[src/rtl/mmio_pkg.sv]
// Shared register map, STATUS bit positions and timer width for the MMIO controller.
package mmio_pkg;

  typedef enum logic [10:0] {
    OFF_TX_DATA  = 11'h000,
    OFF_STATUS   = 11'h001,
    OFF_RX_DATA  = 11'h002,
    OFF_TIMER_LO = 11'h003,
    OFF_TIMER_HI = 11'h004,
    OFF_IRQ_EN   = 11'h005
  } reg_off_e;

  localparam int unsigned ST_TX_EMPTY     = 0;
  localparam int unsigned ST_TX_FULL      = 1;
  localparam int unsigned ST_RX_NONEMPTY  = 2;
  localparam int unsigned ST_RX_FULL      = 3;
  localparam int unsigned ST_TX_OVF       = 4;
  localparam int unsigned ST_TX_COUNT_LSB = 8;
  localparam int unsigned ST_RX_COUNT_LSB = 12;

  localparam int unsigned TIMER_WIDTH = 32;

endpackage

[src/rtl/mmio_fifo.sv]
// Synchronous FIFO with occupancy count; pushes while full are dropped, pops while empty ignored.
module mmio_fifo #(
  parameter int unsigned WIDTH = 16,
  parameter int unsigned DEPTH = 8,
  localparam int unsigned AW = $clog2(DEPTH),
  localparam int unsigned CW = $clog2(DEPTH + 1)
) (
  input  logic             clk,
  input  logic             rst,
  input  logic             push,
  input  logic             pop,
  input  logic [WIDTH-1:0] wdata,
  output logic [WIDTH-1:0] rdata,
  output logic [CW-1:0]    count,
  output logic             full,
  output logic             empty
);

  logic [WIDTH-1:0] mem [DEPTH];
  logic [AW-1:0]    wr_ptr;
  logic [AW-1:0]    rd_ptr;
  logic             do_push;
  logic             do_pop;

  // Full/empty come from the pre-edge count, so a full FIFO drops a push even alongside a pop.
  assign full    = (count == CW'(DEPTH));
  assign empty   = (count == '0);
  assign do_push = push & ~full;
  assign do_pop  = pop & ~empty;
  assign rdata   = empty ? '0 : mem[rd_ptr];

  always_ff @(posedge clk or negedge rst) begin
    if (!rst) begin
      wr_ptr <= '0;
      rd_ptr <= '0;
      count  <= '0;
    end else begin
      if (do_push) wr_ptr <= wr_ptr + 1'b1;
      if (do_pop)  rd_ptr <= rd_ptr + 1'b1;
      if (do_push && !do_pop)      count <= count + 1'b1;
      else if (do_pop && !do_push) count <= count - 1'b1;
    end
  end

  always_ff @(posedge clk) begin
    if (do_push) mem[wr_ptr] <= wdata;
  end

endmodule

[src/rtl/mmio_ctrl.sv]
// MMIO window controller: TX/RX FIFOs, strobe-tick timer with snapshot, STATUS register.
// Optional interrupt output and IRQ_EN register when MMIO_IRQ_EN is defined.
module mmio_ctrl
  import mmio_pkg::*;
#(
  parameter logic [15:0] MMIO_BASE  = 16'hF800,
  parameter int unsigned FIFO_DEPTH = 8
) (
  input  logic        clk,
  input  logic        rst,
  input  logic        clk_stb_800k,
  input  logic [15:0] data_addr,
  input  logic [15:0] data_wdata,
  input  logic        mem_write_en,
  output logic        mmio_sel,
  output logic [15:0] mmio_rdata,
  output logic        ram_write_en,
  output logic [15:0] tx_data,
  output logic        tx_valid,
  input  logic        tx_ready,
  input  logic [15:0] rx_data,
  input  logic        rx_valid,
  output logic        rx_ready
`ifdef MMIO_IRQ_EN
  ,
  output logic        irq
`endif
);

  localparam int unsigned CW = $clog2(FIFO_DEPTH + 1);

  logic [10:0]            off;
  logic                   wr;
  logic [CW-1:0]          tx_count, rx_count;
  logic                   tx_full, tx_empty, rx_full, rx_empty;
  logic [15:0]            rx_head;
  logic                   tx_ovf;
  logic [TIMER_WIDTH-1:0] timer_cnt, timer_snap;
  logic [15:0]            status;

  assign off          = data_addr[10:0];
  assign mmio_sel     = (data_addr[15:11] == MMIO_BASE[15:11]);
  assign ram_write_en = mem_write_en & ~mmio_sel;
  assign wr           = mem_write_en & clk_stb_800k & mmio_sel;
  assign tx_valid     = ~tx_empty;
  assign rx_ready     = ~rx_full;

  mmio_fifo #(.WIDTH(16), .DEPTH(FIFO_DEPTH)) u_tx_fifo (
    .clk   (clk),
    .rst   (rst),
    .push  (wr && off == OFF_TX_DATA),
    .pop   (tx_valid & tx_ready),
    .wdata (data_wdata),
    .rdata (tx_data),
    .count (tx_count),
    .full  (tx_full),
    .empty (tx_empty)
  );

  mmio_fifo #(.WIDTH(16), .DEPTH(FIFO_DEPTH)) u_rx_fifo (
    .clk   (clk),
    .rst   (rst),
    .push  (rx_valid & rx_ready),
    .pop   (wr && off == OFF_RX_DATA),
    .wdata (rx_data),
    .rdata (rx_head),
    .count (rx_count),
    .full  (rx_full),
    .empty (rx_empty)
  );

  // Snapshot samples the pre-increment counter when a tick and a capture share an edge.
  always_ff @(posedge clk or negedge rst) begin
    if (!rst) begin
      timer_cnt  <= '0;
      timer_snap <= '0;
      tx_ovf     <= 1'b0;
    end else begin
      if (clk_stb_800k) timer_cnt <= timer_cnt + 1'b1;
      if (wr && off == OFF_TIMER_LO) timer_snap <= timer_cnt;
      if (wr && off == OFF_TX_DATA && tx_full) tx_ovf <= 1'b1;
      else if (wr && off == OFF_STATUS)        tx_ovf <= 1'b0;
    end
  end

`ifdef MMIO_IRQ_EN
  logic [1:0] irq_en;

  always_ff @(posedge clk or negedge rst) begin
    if (!rst) begin
      irq_en <= '0;
      irq    <= 1'b0;
    end else begin
      if (wr && off == OFF_IRQ_EN) irq_en <= data_wdata[1:0];
      irq <= (irq_en[0] & ~rx_empty) | (irq_en[1] & tx_empty);
    end
  end
`endif

  always_comb begin
    status                          = '0;
    status[ST_TX_EMPTY]             = tx_empty;
    status[ST_TX_FULL]              = tx_full;
    status[ST_RX_NONEMPTY]          = ~rx_empty;
    status[ST_RX_FULL]              = rx_full;
    status[ST_TX_OVF]               = tx_ovf;
    status[ST_TX_COUNT_LSB +: 4]    = 4'(tx_count);
    status[ST_RX_COUNT_LSB +: 4]    = 4'(rx_count);
  end

  always_comb begin
    mmio_rdata = '0;
    if (mmio_sel) begin
      case (off)
        OFF_STATUS:   mmio_rdata = status;
        OFF_RX_DATA:  mmio_rdata = rx_head;
        OFF_TIMER_LO: mmio_rdata = timer_snap[15:0];
        OFF_TIMER_HI: mmio_rdata = timer_snap[31:16];
`ifdef MMIO_IRQ_EN
        OFF_IRQ_EN:   mmio_rdata = {14'b0, irq_en};
`endif
        default:      mmio_rdata = '0;
      endcase
    end
  end

endmodule

[config.mk]
export PLATFORM = ihp-sg13g2
export DESIGN_NAME = mmio_ctrl
export DESIGN_NICKNAME = d
export VERILOG_FILES = /design/src/rtl/mmio_pkg.sv /design/src/rtl/mmio_fifo.sv /design/src/rtl/mmio_ctrl.sv
export SDC_FILE = /design/constraint.sdc
export NUM_CORES = 1
export LEC_CHECK = 0
export BUFFER_PORTS_ARGS = -buffer_cell sg13g2_buf_2
export CAP_MARGIN = 40
export CELL_PAD_IN_SITES_DETAIL_PLACEMENT = 0
export CELL_PAD_IN_SITES_GLOBAL_PLACEMENT = 1
export CORE_MARGIN = 18
export CORE_UTILIZATION = 45
export CTS_BUF_LIST = sg13g2_buf_16
export DETAILED_ROUTE_END_ITERATION = 16
export PLACE_DENSITY = 0.74
export SLEW_MARGIN = 20
export SYNTH_ARGS = -nofsm -noshare
export SYNTH_HDL_FRONTEND = slang
export SYNTH_SLANG_ARGS = --single-unit
[constraint.sdc]
create_clock -name clk -period 1.4 [get_ports clk]
set_input_delay 0.14 -clock clk [delete_from_list [all_inputs] [get_ports clk]]
set_output_delay 0.14 -clock clk [all_outputs]
set_load 0.1 [all_outputs]
# Yosys cells after proc, flatten, opt, wreduce, memory -nomap -nowiden

Memory sizes are Yosys's and may differ from the RTL's.
Cells that the tools add are included.

Logic and storage cells: 74
Input port bits: 54
Memory bits (writable): 256
Output and inout bits: 36
Register bits after elaboration: 85
Memories: 2

Memory list:

| name          | depth | bits a word | rd ports | clocked after Yosys merged registers in | write ports | line            | source |
|---|---|---|---|---|---|---|---|
| u_rx_fifo.mem | 8     | 16          | 1        | 0                                       | 1           | mmio_fifo.sv:19 | `logic [WIDTH-1:0] mem [DEPTH];` |
| u_tx_fifo.mem | 8     | 16          | 1        | 0                                       | 1           | mmio_fifo.sv:19 |  |

Bitwise logic cells: 14
Add/sub/neg operators: 9
Equal/unequal tests: 7
Reduce and logical (&&, ||, !) cells: 19
Multiplexer cells: 14

Operators with widths:

| kind                                             | number |
|---|---|
| case mux 16 bit (4 select lines)                 | 1 |
| two-way mux 16 bit                               | 3 |
| adder 32 x 1 -> 32 bit, second input constant    | 1 |
| == test 11 x 2 -> 1 bit, second input constant   | 2 |
| two-way mux 4 bit                                | 4 |
| adder 3 x 1 -> 3 bit, second input constant      | 4 |
| == test 11 x 1 -> 1 bit, second input constant   | 1 |
| == test 11 x 3 -> 1 bit, second input constant   | 1 |
| zero test 11 bit                                 | 1 |
| bitwise AND 1 bit                                | 9 |
| logical AND 1 bit                                | 9 |
| adder 4 x 1 -> 4 bit, second input constant      | 2 |
| == test 4 bit, second input constant             | 2 |
| zero test 4 bit                                  | 2 |
| subtractor 4 x 1 -> 4 bit, second input constant | 2 |
| two-way mux 1 bit                                | 6 |
| nonzero test 2 bit                               | 3 |
| == test 5 bit, second input constant             | 1 |
| NOT 1 bit                                        | 5 |
| zero test 1 bit                                  | 4 |

# Longest topological paths before layout

Gate-level depths: netlist of the first run.

Word-level depth: 8
Depth in mapped cells: 9
Gate-level depth less buffers: 6

# Cells and area by module

Synthesis of the first run repeated with hierarchy kept, for this count alone.

Cells, all modules: 1194
Area, all modules: 30333.6 µm²

Modules (own cells, without submodules):

| module    | instances | cells an instance | seq. area each (µm²) | area an instance (µm²) |
|---|---|---|---|---|
| mmio_fifo | 2         | 443               | 6760.5               | 12092.4 |
| mmio_ctrl | 1         | 308               | 3184.3               | 6148.9 |

# Worst setup path after synthesis of the first run

Ideal clock, no wire load.

Path type: reg-to-output
Start: register u_rx_fifo.count[1]
End: output port mmio_rdata[3]
Cell stages (with the launch flop): 7
Arrival: 1868 ps
Buffers on the path: 1
Slack: -608 ps
Required time: 1260 ps
Cell sequence: dfrbpq_1 -> buf_2 -> nor3_1 -> nand2_1 -> o21ai_1 -> a22oi_1 -> a21oi_1

Cells in the longest elaborated chain, start to end: 4
Elaborated cells on any way between the ends: 5
Those cells by class: eq/ne: 1; mux: 3; reduce/logical: 1

RTL lines:

| item                               | line             | source |
|---|---|---|
| from (decl)                        | mmio_fifo.sv:14  | `output logic [CW-1:0] count,` |
| from (signal assigned)             | mmio_fifo.sv:40  | `if (do_push && !do_pop) count <= count + 1'b1;` |
| from (signal assigned)             | mmio_fifo.sv:41  | `else if (do_pop && !do_push) count <= count - 1'b1;` |
| zero test 4 bit                    | mmio_fifo.sv:27  | `assign empty = (count == '0);` |
| two-way mux 16 bit                 | mmio_fifo.sv:30  | `assign rdata = empty ? '0 : mem[rd_ptr];` |
| case mux 16 bit (4 select lines) * | mmio_ctrl.sv:114 | `case (off)` |
| two-way mux 16 bit *               | mmio_ctrl.sv:113 | `if (mmio_sel) begin` |
| to (decl)                          | mmio_ctrl.sv:16  | `output logic [15:0] mmio_rdata,` |

Mark *: on every way between the ends. The rest lies on a longest branch, timed or not.

# Final worst setup path of the first run

Start: input port data_addr[5]
End: output port mmio_rdata[13]

Cells in the longest elaborated chain, start to end: 3
Elaborated cells on any way between the ends: 6
Those cells by class: eq/ne: 4; mux: 2

RTL lines:

| item                                                  | line             | source |
|---|---|---|
| from (decl)                                           | mmio_ctrl.sv:12  | `input logic [15:0] data_addr,` |
| == test 11 x 3 -> 1 bit, or another cell as far along | mmio_ctrl.sv:114 |  |
| case mux 16 bit (4 select lines) *                    | mmio_ctrl.sv:114 |  |
| two-way mux 16 bit *                                  | mmio_ctrl.sv:113 |  |

Marked as above.

==> impl_metrics.ini, run 1 <==
[grt]
grt_max_degree = 9
grt_overflow = 0
grt_pass1_wl_mm = 78.6
antenna_found_initial = 0
track_usage = 0.0795
grt_pass1_vias = 10865

[sta]
finalHoldViolCount = 0
drv_fanout = 0
timing.final.crit_share = 1.07
fin_setup_tns_ps = -2440
slew_viol_final = 0
fmax_mhz = 668
finClkSkew_ps = 7.05
tightestPinTransition_ps = 242
holdWs_ps = 110
period_needed_ps = 1500
setup_ws_ps = -96.2
rsz0062_at_grt = yes
final-setup-viol-count = 77
slew_headroom = 0.903

[power_and_ir_drop]
power_density_nw_per_um2 = 831
vdd_ir_drop_max_mv = 15.2
leakagePower_nw = 2010

[hold_path]
hp-class = in2reg
hp-start = rx_data[7]
min_to = u_rx_fifo.mem[2][7]
hold_path_depth = 2

[detailed_routing]
drtAntennaViolNets = 0
viasPerCell = 5.92
dr.first_iter.drc_count = 387
drt_first_pass_iters = 4
wl_per_cell_um = 30.9
routed_wirelength_mm = 52.3
vias = 10037
route.detailed.drc = 0

[clocking]
cts_buffers = 52
clkTransAtPathRegs_ps = 20
clk_latency_ps = 280
h-tree-depth = 3
cts.sinks = 341
cts-root-buf = buf_16
cts_tree = done
cts_max_path_buffers = 3

[worst_setup_path]
r2r_slack_ps = -40
cp.arrival_ps = 1360
worst_setup_path_end_kind = output port
cp_cell_sequence = buf_2, or4_1, buf_2, nor4_2, buf_4, buf_2, a22oi_1, a21oi_2, buf_16
r2r_start = u_rx_fifo.count[2]
crit_fanout = 8
crit_type = in2out
critPathRequiredTime_ps = 1260
cp_common_cell = buf_2
cp_slowest_cell = or4_1
rr_worst_depth = 16
r2r-end = u_rx_fifo.count[3]
start_kind = input pin
slowest_delay_ps = 260

[layout]
stdcell_area_um2 = 38300
n_fill_cell = 3016
post-route-util = 0.592
fin_nets = 1745
synthToLayoutAreaGrowth_pct = 30.2
diodes = 0
final_cells = 1695
final_layout_size_suffix_gt1_frac = 0.224

[synthesis]
synth_top_area_share = 0.568
synthXorXnorAreaFrac = 0.0227
ys.flop_type = dfrbpq_1
synth.area.mux_share = 0.274
synth_comb_area_leader = multiplexers
synthTopCellsByCount = 341 x dfrbpq_1, 292 x mux2_1, 86 x buf_1
synth_compound_area_frac = 0.0259
yosysMostFrequentCell = dfrbpq_1
synth_area_um2 = 29400
synth.top_cells.by_area = dfrbpq_1 57%, mux2_1 18%, mux4_1 8.3%, buf_1 2.1%, nand2_1 1.8%
yosys_warnings = 1
yosys.cell_types.count = 36
avgSynthCellArea_um2 = 24.7
yosysSeqAreaShare = 0.568
syn_inst = 1189
synth-seq-cells = 341
yosys.area.top_type = dfrbpq_1
synth-simple-area-share = 0.0655

[die]
die_y_um = 292
n_tap_cell = 0
fp.dieArea_um2 = 85100
rows = 67
die_x_um = 292
ios = 90
start_util = 0.455
core_um2 = 64700

[run_status]
outcome = complete, but fails checks
violations = negative setup slack

[place]
placedCellCount = 1590
portBuffers = 89
place_area_um2 = 34500
gp_congestion = 0.455
dp_hpwl_mm = 38.3

[flow_run]
max_cap_violations = 0
-- flip-flops by register name (all words and copies together), names as in the netlist --
signal and count:
u_rx_fifo.mem 128, timer_cnt 32, u_rx_fifo.count 4, u_rx_fifo.wr_ptr 3
u_tx_fifo.mem 128, timer_snap 32, u_tx_fifo.count 4, u_tx_fifo.wr_ptr 3
u_tx_fifo.rd_ptr 3, tx_ovf 1, u_rx_fifo.rd_ptr 3
-- critical path: cells and delay by family --
family	cells	cell delay [ps]
buf+inv	5	570
simple gates	2	400
compound gates	2	230
-- area by class of cell --
cell class,count,area [um^2],area share
inverter,21,123,0.00322
clock buffer,57,2590,0.0675
clock inverter,1,10.9,0.000284
timing repair buffer,317,5270,0.137
multi-input combinational,702,11800,0.307
sequential,341,16700,0.436
tie,256,1860,0.0485
-- cell usage in the layout (no fill, tap or decap), drive strengths merged, types with 4 or more instances in the layout --
cell type	n
buf	374
dfrbpq	341
mux2	308
tiehi	256
nand2	73
mux4	64
xnor2	36
a21oi	35
nand3	23
inv	22
o21ai	21
nor3	21
nand2b	18
a22oi	15
nor2	15
nand4	14
xor2	10
or2	8
and2	8
nor4	7
and4	6
a21o	6
or4	5
and3	4
-- cell families after synthesis --
kind of cell | count (synthesis)
AOI/OAI and AO/OA | 78
muxes | 372
buffers and inverters | 145
xor gates and xnor gates | 46
and+or+nand+nor | 206
other | 1
DFF | 341
-- worst max path at each step --
stage,start,endpoint,slack (ps),cells after the start
final,data_addr[5],mmio_rdata[13],-100,9
after global routing,u_rx_fifo.count[2],mmio_rdata[2],-200,8
after CTS,u_rx_fifo.rd_ptr[0],mmio_rdata[11],-150,7
after detailed placement,data_addr[6],u_tx_fifo.mem[7][9],-260,8
after global placement,data_addr[6],u_tx_fifo.mem[7][9],-250,8
after floorplan,data_addr[6],u_tx_fifo.mem[5][10],-80,8
-- per-layer routing --
layer	share of wire	global-route usage	wire, um
Metal5	0	0	0
Metal4	0.013	0.0000504	684
Metal3	0.43	0.127	22700
Metal2	0.55	0.199	28900
-- through the flow --
step | total power [mW] | worst slack [ps]
CTS | 31.6 | -150
global placement | 22.3 | -255
finish | 31.9 | -96.2
detailed placement | 22.4 | -260
global route | 32.9 | -203
floorplan | 20.9 | -78.9
-- what timing repair did --
action	in CTS	in global routing
gates resized for setup	51	78
endpoints found under the setup margin	33	214
endpoints found under the hold margin	0	0
hold buffers	0	0
setup buffers	7	42
pin swaps	17	43
-- power by group --
part	total (mW)	internal [mW]	switching (mW)
registers	16.9	16.1	0.780
clock network	8.85	5.92	2.93
logic	6.13	3.87	2.26
No activity file was read; power rests on OpenSTA's default activity.
==> inputs of run 2 (changes only) <==
- REMOVE_ABC_BUFFERS: default -> 1
==> impl_metrics.ini, run 2 (synthesis results as in run 1) <==
[layout]
fin_nets = 1717
reg_top3 = u_rx_fifo.mem (128), u_tx_fifo.mem (128)
synthToLayoutAreaGrowth_pct = 29.3
final_cells = 1667
layout_common_cells = 334 x dfrbpq_1, 281 x mux2_1, 256 x tiehi
n_fill_cell = 3063
diodes = 0
final_common_cell = dfrbpq_1
final_layout_size_suffix_gt1_frac = 0.219

[grt]
antenna_found_initial = 0
grt_pass1_wl_mm = 78.3
grt_pass1_vias = 10926
track_usage = 0.0781
grt_overflow = 0
grt_max_degree = 9

[clocking]
cts-root-buf = buf_16
cts_tree = done
cts_buffers = 52
h-tree-depth = 3
cts.sinks = 341
clkTransAtPathRegs_ps = 20
clk_latency_ps = 270
cts_max_path_buffers = 3

[die]
die_x_um = 292
n_tap_cell = 0
die_y_um = 292
ios = 90
start_util = 0.455
core_um2 = 64700
rows = 67
fp.dieArea_um2 = 85100

[power_and_ir_drop]
vdd_ir_drop_max_mv = 16.6
power_density_nw_per_um2 = 831
leakagePower_nw = 2010

[detailed_routing]
drtAntennaViolNets = 0
viasPerCell = 5.94
vias = 9897
route.detailed.drc = 0
drt_first_pass_iters = 4
routed_wirelength_mm = 50.8
dr.first_iter.drc_count = 347
wl_per_cell_um = 30.5

[worst_setup_path]
crit_fanout = 8
cp_slowest_cell = mux4_1
slowest_delay_ps = 220
r2r_slack_ps = 130
endpoint = mmio_rdata[11]
worst_setup_path_end_kind = output port
start_kind = flop
cp.arrival_ps = 1360
worstSetupStartpoint = u_rx_fifo.rd_ptr[0]
cp_common_cell = buf_16
critPathRequiredTime_ps = 1260
r2r_start = timer_cnt[19]
rr_worst_depth = 6
cp_cell_sequence = buf_16, buf_16, buf_1, mux4_1, mux2_1, nand2_2, a21oi_2, buf_16
crit_type = reg2out
r2r-end = timer_cnt[28]

[sta]
holdWs_ps = 71.4
slew_viol_final = 0
final-setup-viol-count = 16
slew_headroom = 0.892
finalHoldViolCount = 0
rsz0062_at_grt = yes
period_needed_ps = 1500
tightestPinTransition_ps = 272
finClkSkew_ps = 6.98
fmax_mhz = 665
timing.final.crit_share = 1.07
setup_ws_ps = -103
drv_fanout = 0

[run_status]
outcome = complete, but fails checks
violations = negative setup slack

[place]
gp_congestion = 0.460
dp_hpwl_mm = 38.1
placedCellCount = 1594
portBuffers = 89

[flow_run]
max_cap_violations = 0

[hold_path]
hp-class = in2async
run 2: final cells by class:
class | instances | area (um^2) | area share
sequential | 341 | 16700 | 0.439
multi-input combinational | 702 | 11700 | 0.308
timing repair buffer | 289 | 5030 | 0.132
clock buffer | 57 | 2590 | 0.0679
tie | 256 | 1860 | 0.0488
inverter | 21 | 118 | 0.00310
clock inverter | 1 | 10.9 | 0.000286
run 2: worst min path at each step:
stage | start | endpoint | depth (start not counted)
2_1_floorplan | clk_stb_800k | timer_cnt[0] | 1
3_3_place_gp | timer_cnt[31] | timer_cnt[31] | 1
3_5_place_dp | timer_cnt[31] | timer_cnt[31] | 1
4_1_cts | rst | timer_cnt[24] | 1
5_1_grt | rst | timer_cnt[24] | 1
6_report | rst | timer_cnt[24] | 1
run 2: repair_timing:
action,in CTS,in global routing
pin swaps,25,24
resized for setup,76,46
setup buffers,7,14
hold buffers,0,0
setup endpoints to repair,32,147
run 2: per-stage QoR:
stage	instance area (um^2)	TNS, ps	util	worst slack (ps)	power, mW
2_1_floorplan	30100	-186670	-	-1660	20.8
3_3_place_gp	34600	-19980	0.534	-193	22.3
3_5_place_dp	34600	-21330	0.534	-197	22.4
4_1_cts	37700	-2300	0.582	-171	31.5
5_1_grt	38100	-3360	0.588	-210	32.6
6_report	38100	-1210	0.588	-103	31.6
run 2: metal layers:
| layer | vias to the layer above | share of wire | wire length (um) | GRT usage |
|---|---|---|---|---|
| Metal5 | - | 0.00047 | 24 | 0 |
| Metal4 | 11 | 0.010 | 514 | 0.000706 |
| Metal3 | 96 | 0.44 | 22400 | 0.127 |
| Metal2 | 4503 | 0.55 | 27800 | 0.191 |
| Metal1 | 5287 | - | - | - |
run 2: power breakdown:
part | switching (mW) | total [mW] | internal [mW]
combinational | 2.20 | 5.93 | 3.73
sequential | 0.772 | 16.9 | 16.1
clock | 2.91 | 8.83 | 5.92
total | 5.89 | 31.6 | 25.7
run 2: critical path, delay by kind of cell, from the launching register on:
kind            cells  cell delay, ps
compound gates      1             100
buf+inv             4             370
flops               1             200
mux                 2             380
simple gates        1              50
==> inputs of run 3 (changes only) <==
- CTS_BUF_LIST: sg13g2_buf_16 -> default
==> impl_metrics.ini, run 3 (synthesis results as in run 1) <==
[run_status]
outcome = complete, but fails checks
violations = negative setup slack

[worst_setup_path]
worst_setup_path_end_kind = output port
cp.arrival_ps = 1420
start_kind = flop
crit_type = reg2out
crit_fanout = 8
rr_worst_depth = 7
critPathRequiredTime_ps = 1260

[die]
n_tap_cell = 0
fp.dieArea_um2 = 85100
ios = 90
start_util = 0.455
core_um2 = 64700
die_y_um = 292
die_x_um = 292
rows = 67

[detailed_routing]
wl_per_cell_um = 30.4
vias = 9780
drt_first_pass_iters = 4
route.detailed.drc = 0
routed_wirelength_mm = 50.5
viasPerCell = 5.89
dr.first_iter.drc_count = 295
drtAntennaViolNets = 0

[grt]
grt_pass1_vias = 10935
grt_max_degree = 9
grt_pass1_wl_mm = 78.4
busiest_layer = Metal2
metal4_usage = 0.00131
use_metal2 = 0.191
grt_overflow = 0
grt_use_metal3 = 0.127
antenna_found_initial = 0
track_usage = 0.0781

[layout]
post-route-util = 0.585
diodes = 0
final_cells = 1661
synthToLayoutAreaGrowth_pct = 28.6
n_fill_cell = 3082
final_layout_size_suffix_gt1_frac = 0.217
multi_input_comb_area_um2 = 11700
stdcell_area_um2 = 37800
register_area_um2 = 16700
reg_top3 = u_rx_fifo.mem (128), u_tx_fifo.mem (128)
fin_nets = 1711
layout_common_cells = 337 x dfrbpq_1, 281 x mux2_1, 256 x tiehi
final_common_cell = dfrbpq_1

[place]
gp_congestion = 0.460
placedCellCount = 1594
dp_hpwl_mm = 38.1
place_area_um2 = 34600
portBuffers = 89

[clocking]
cts.sinks = 341
h-tree-depth = 3
cts_buffers = 52
cts-root-buf = buf_8
clk_latency_ps = 320
cts_max_path_buffers = 3
clkTransAtPathRegs_ps = 30
cts_tree = done

[sta]
rsz0062_at_grt = yes
finalHoldViolCount = 0
drv_fanout = 0
fin_setup_tns_ps = -1890
period_needed_ps = 1560
slew_viol_final = 0
slew_headroom = 0.900
final-setup-viol-count = 16
timing.final.crit_share = 1.11
fmax_mhz = 642
finClkSkew_ps = 5.37
tightestPinTransition_ps = 250
setup_ws_ps = -158

[power_and_ir_drop]
vdd_ir_drop_max_mv = 8.29
pwr-share-clk = 0.268
pwr-share-seq = 0.542
power_density_nw_per_um2 = 821
internal-power_mw = 25.3
leakagePower_nw = 2020
p_sw_mw = 5.81
switching_share = 0.187
combPwrFrac = 0.190

[hold_path]
hold_path_depth = 2
hp-class = in2reg

[flow_run]
max_cap_violations = 0
-- run 3: area by class of cell --
type,instances,share of cell area
flip-flops and latches,341,0.442
multi-input cells,702,0.310
repair buffers,283,0.133
clock buffers,58,0.0638
tie cells,256,0.0491
inverters,21,0.00312
-- run 3: per-stage QoR --
step           worst slack (ps)  power [mW]  hold slack (ps)
2_1_floorplan             -1660        20.8              219
3_3_place_gp               -193        22.3              269
3_5_place_dp               -197        22.4              271
4_1_cts                    -212        31.2             23.8
5_1_grt                    -258        32.1             27.3
6_report                   -158        31.1             71.4
-- run 3: timing repair --
action / 4_1_cts / 5_1_grt
hold buffers: 1 / 0
resized for setup: 87 / 31
pin swaps: 33 / 12
endpoints found under the hold margin: 1 / 0
endpoints found under the setup margin: 32 / 141
setup buffers: 6 / 8
-- run 3: critical path, stage by stage (launching register included) --
cell and delay, ps:
dfrbpq_2 200, buf_16 90, buf_16 80, buf_16 70
mux4_1 210, mux2_2 170, a21o_2 180, buf_16 100
-- run 3: worst paths after layout --
check                           slack [ps]                   end                start
worst max-delay path                  -160         mmio_rdata[6]  u_rx_fifo.rd_ptr[0]
worst min-delay path                    70  u_rx_fifo.mem[4][15]          rx_data[15]
worst max register to register         120         timer_cnt[28]         timer_cnt[1]
worst min register to register         280         timer_cnt[31]        timer_cnt[31]
max in group asynchronous              530          timer_cnt[6]                  rst
min in group asynchronous              400         timer_cnt[24]                  rst
-- run 3: power by group through the flow --
stage          registers (mW)  clock network (mW)  logic [mW]
5_1_grt                  17.0                8.77        6.31
2_1_floorplan            17.0                   0        3.76
3_5_place_dp             17.0                   0        5.42
3_3_place_gp             16.9                   0        5.35
4_1_cts                  16.9                8.42        5.88
6_report                 16.9                8.32        5.90
-- run 3: per-layer routing --
metal	share of wire	wire length, um
Metal2	0.55	27600
Metal5	0	0
Metal4	0.012	619
Metal3	0.44	22200
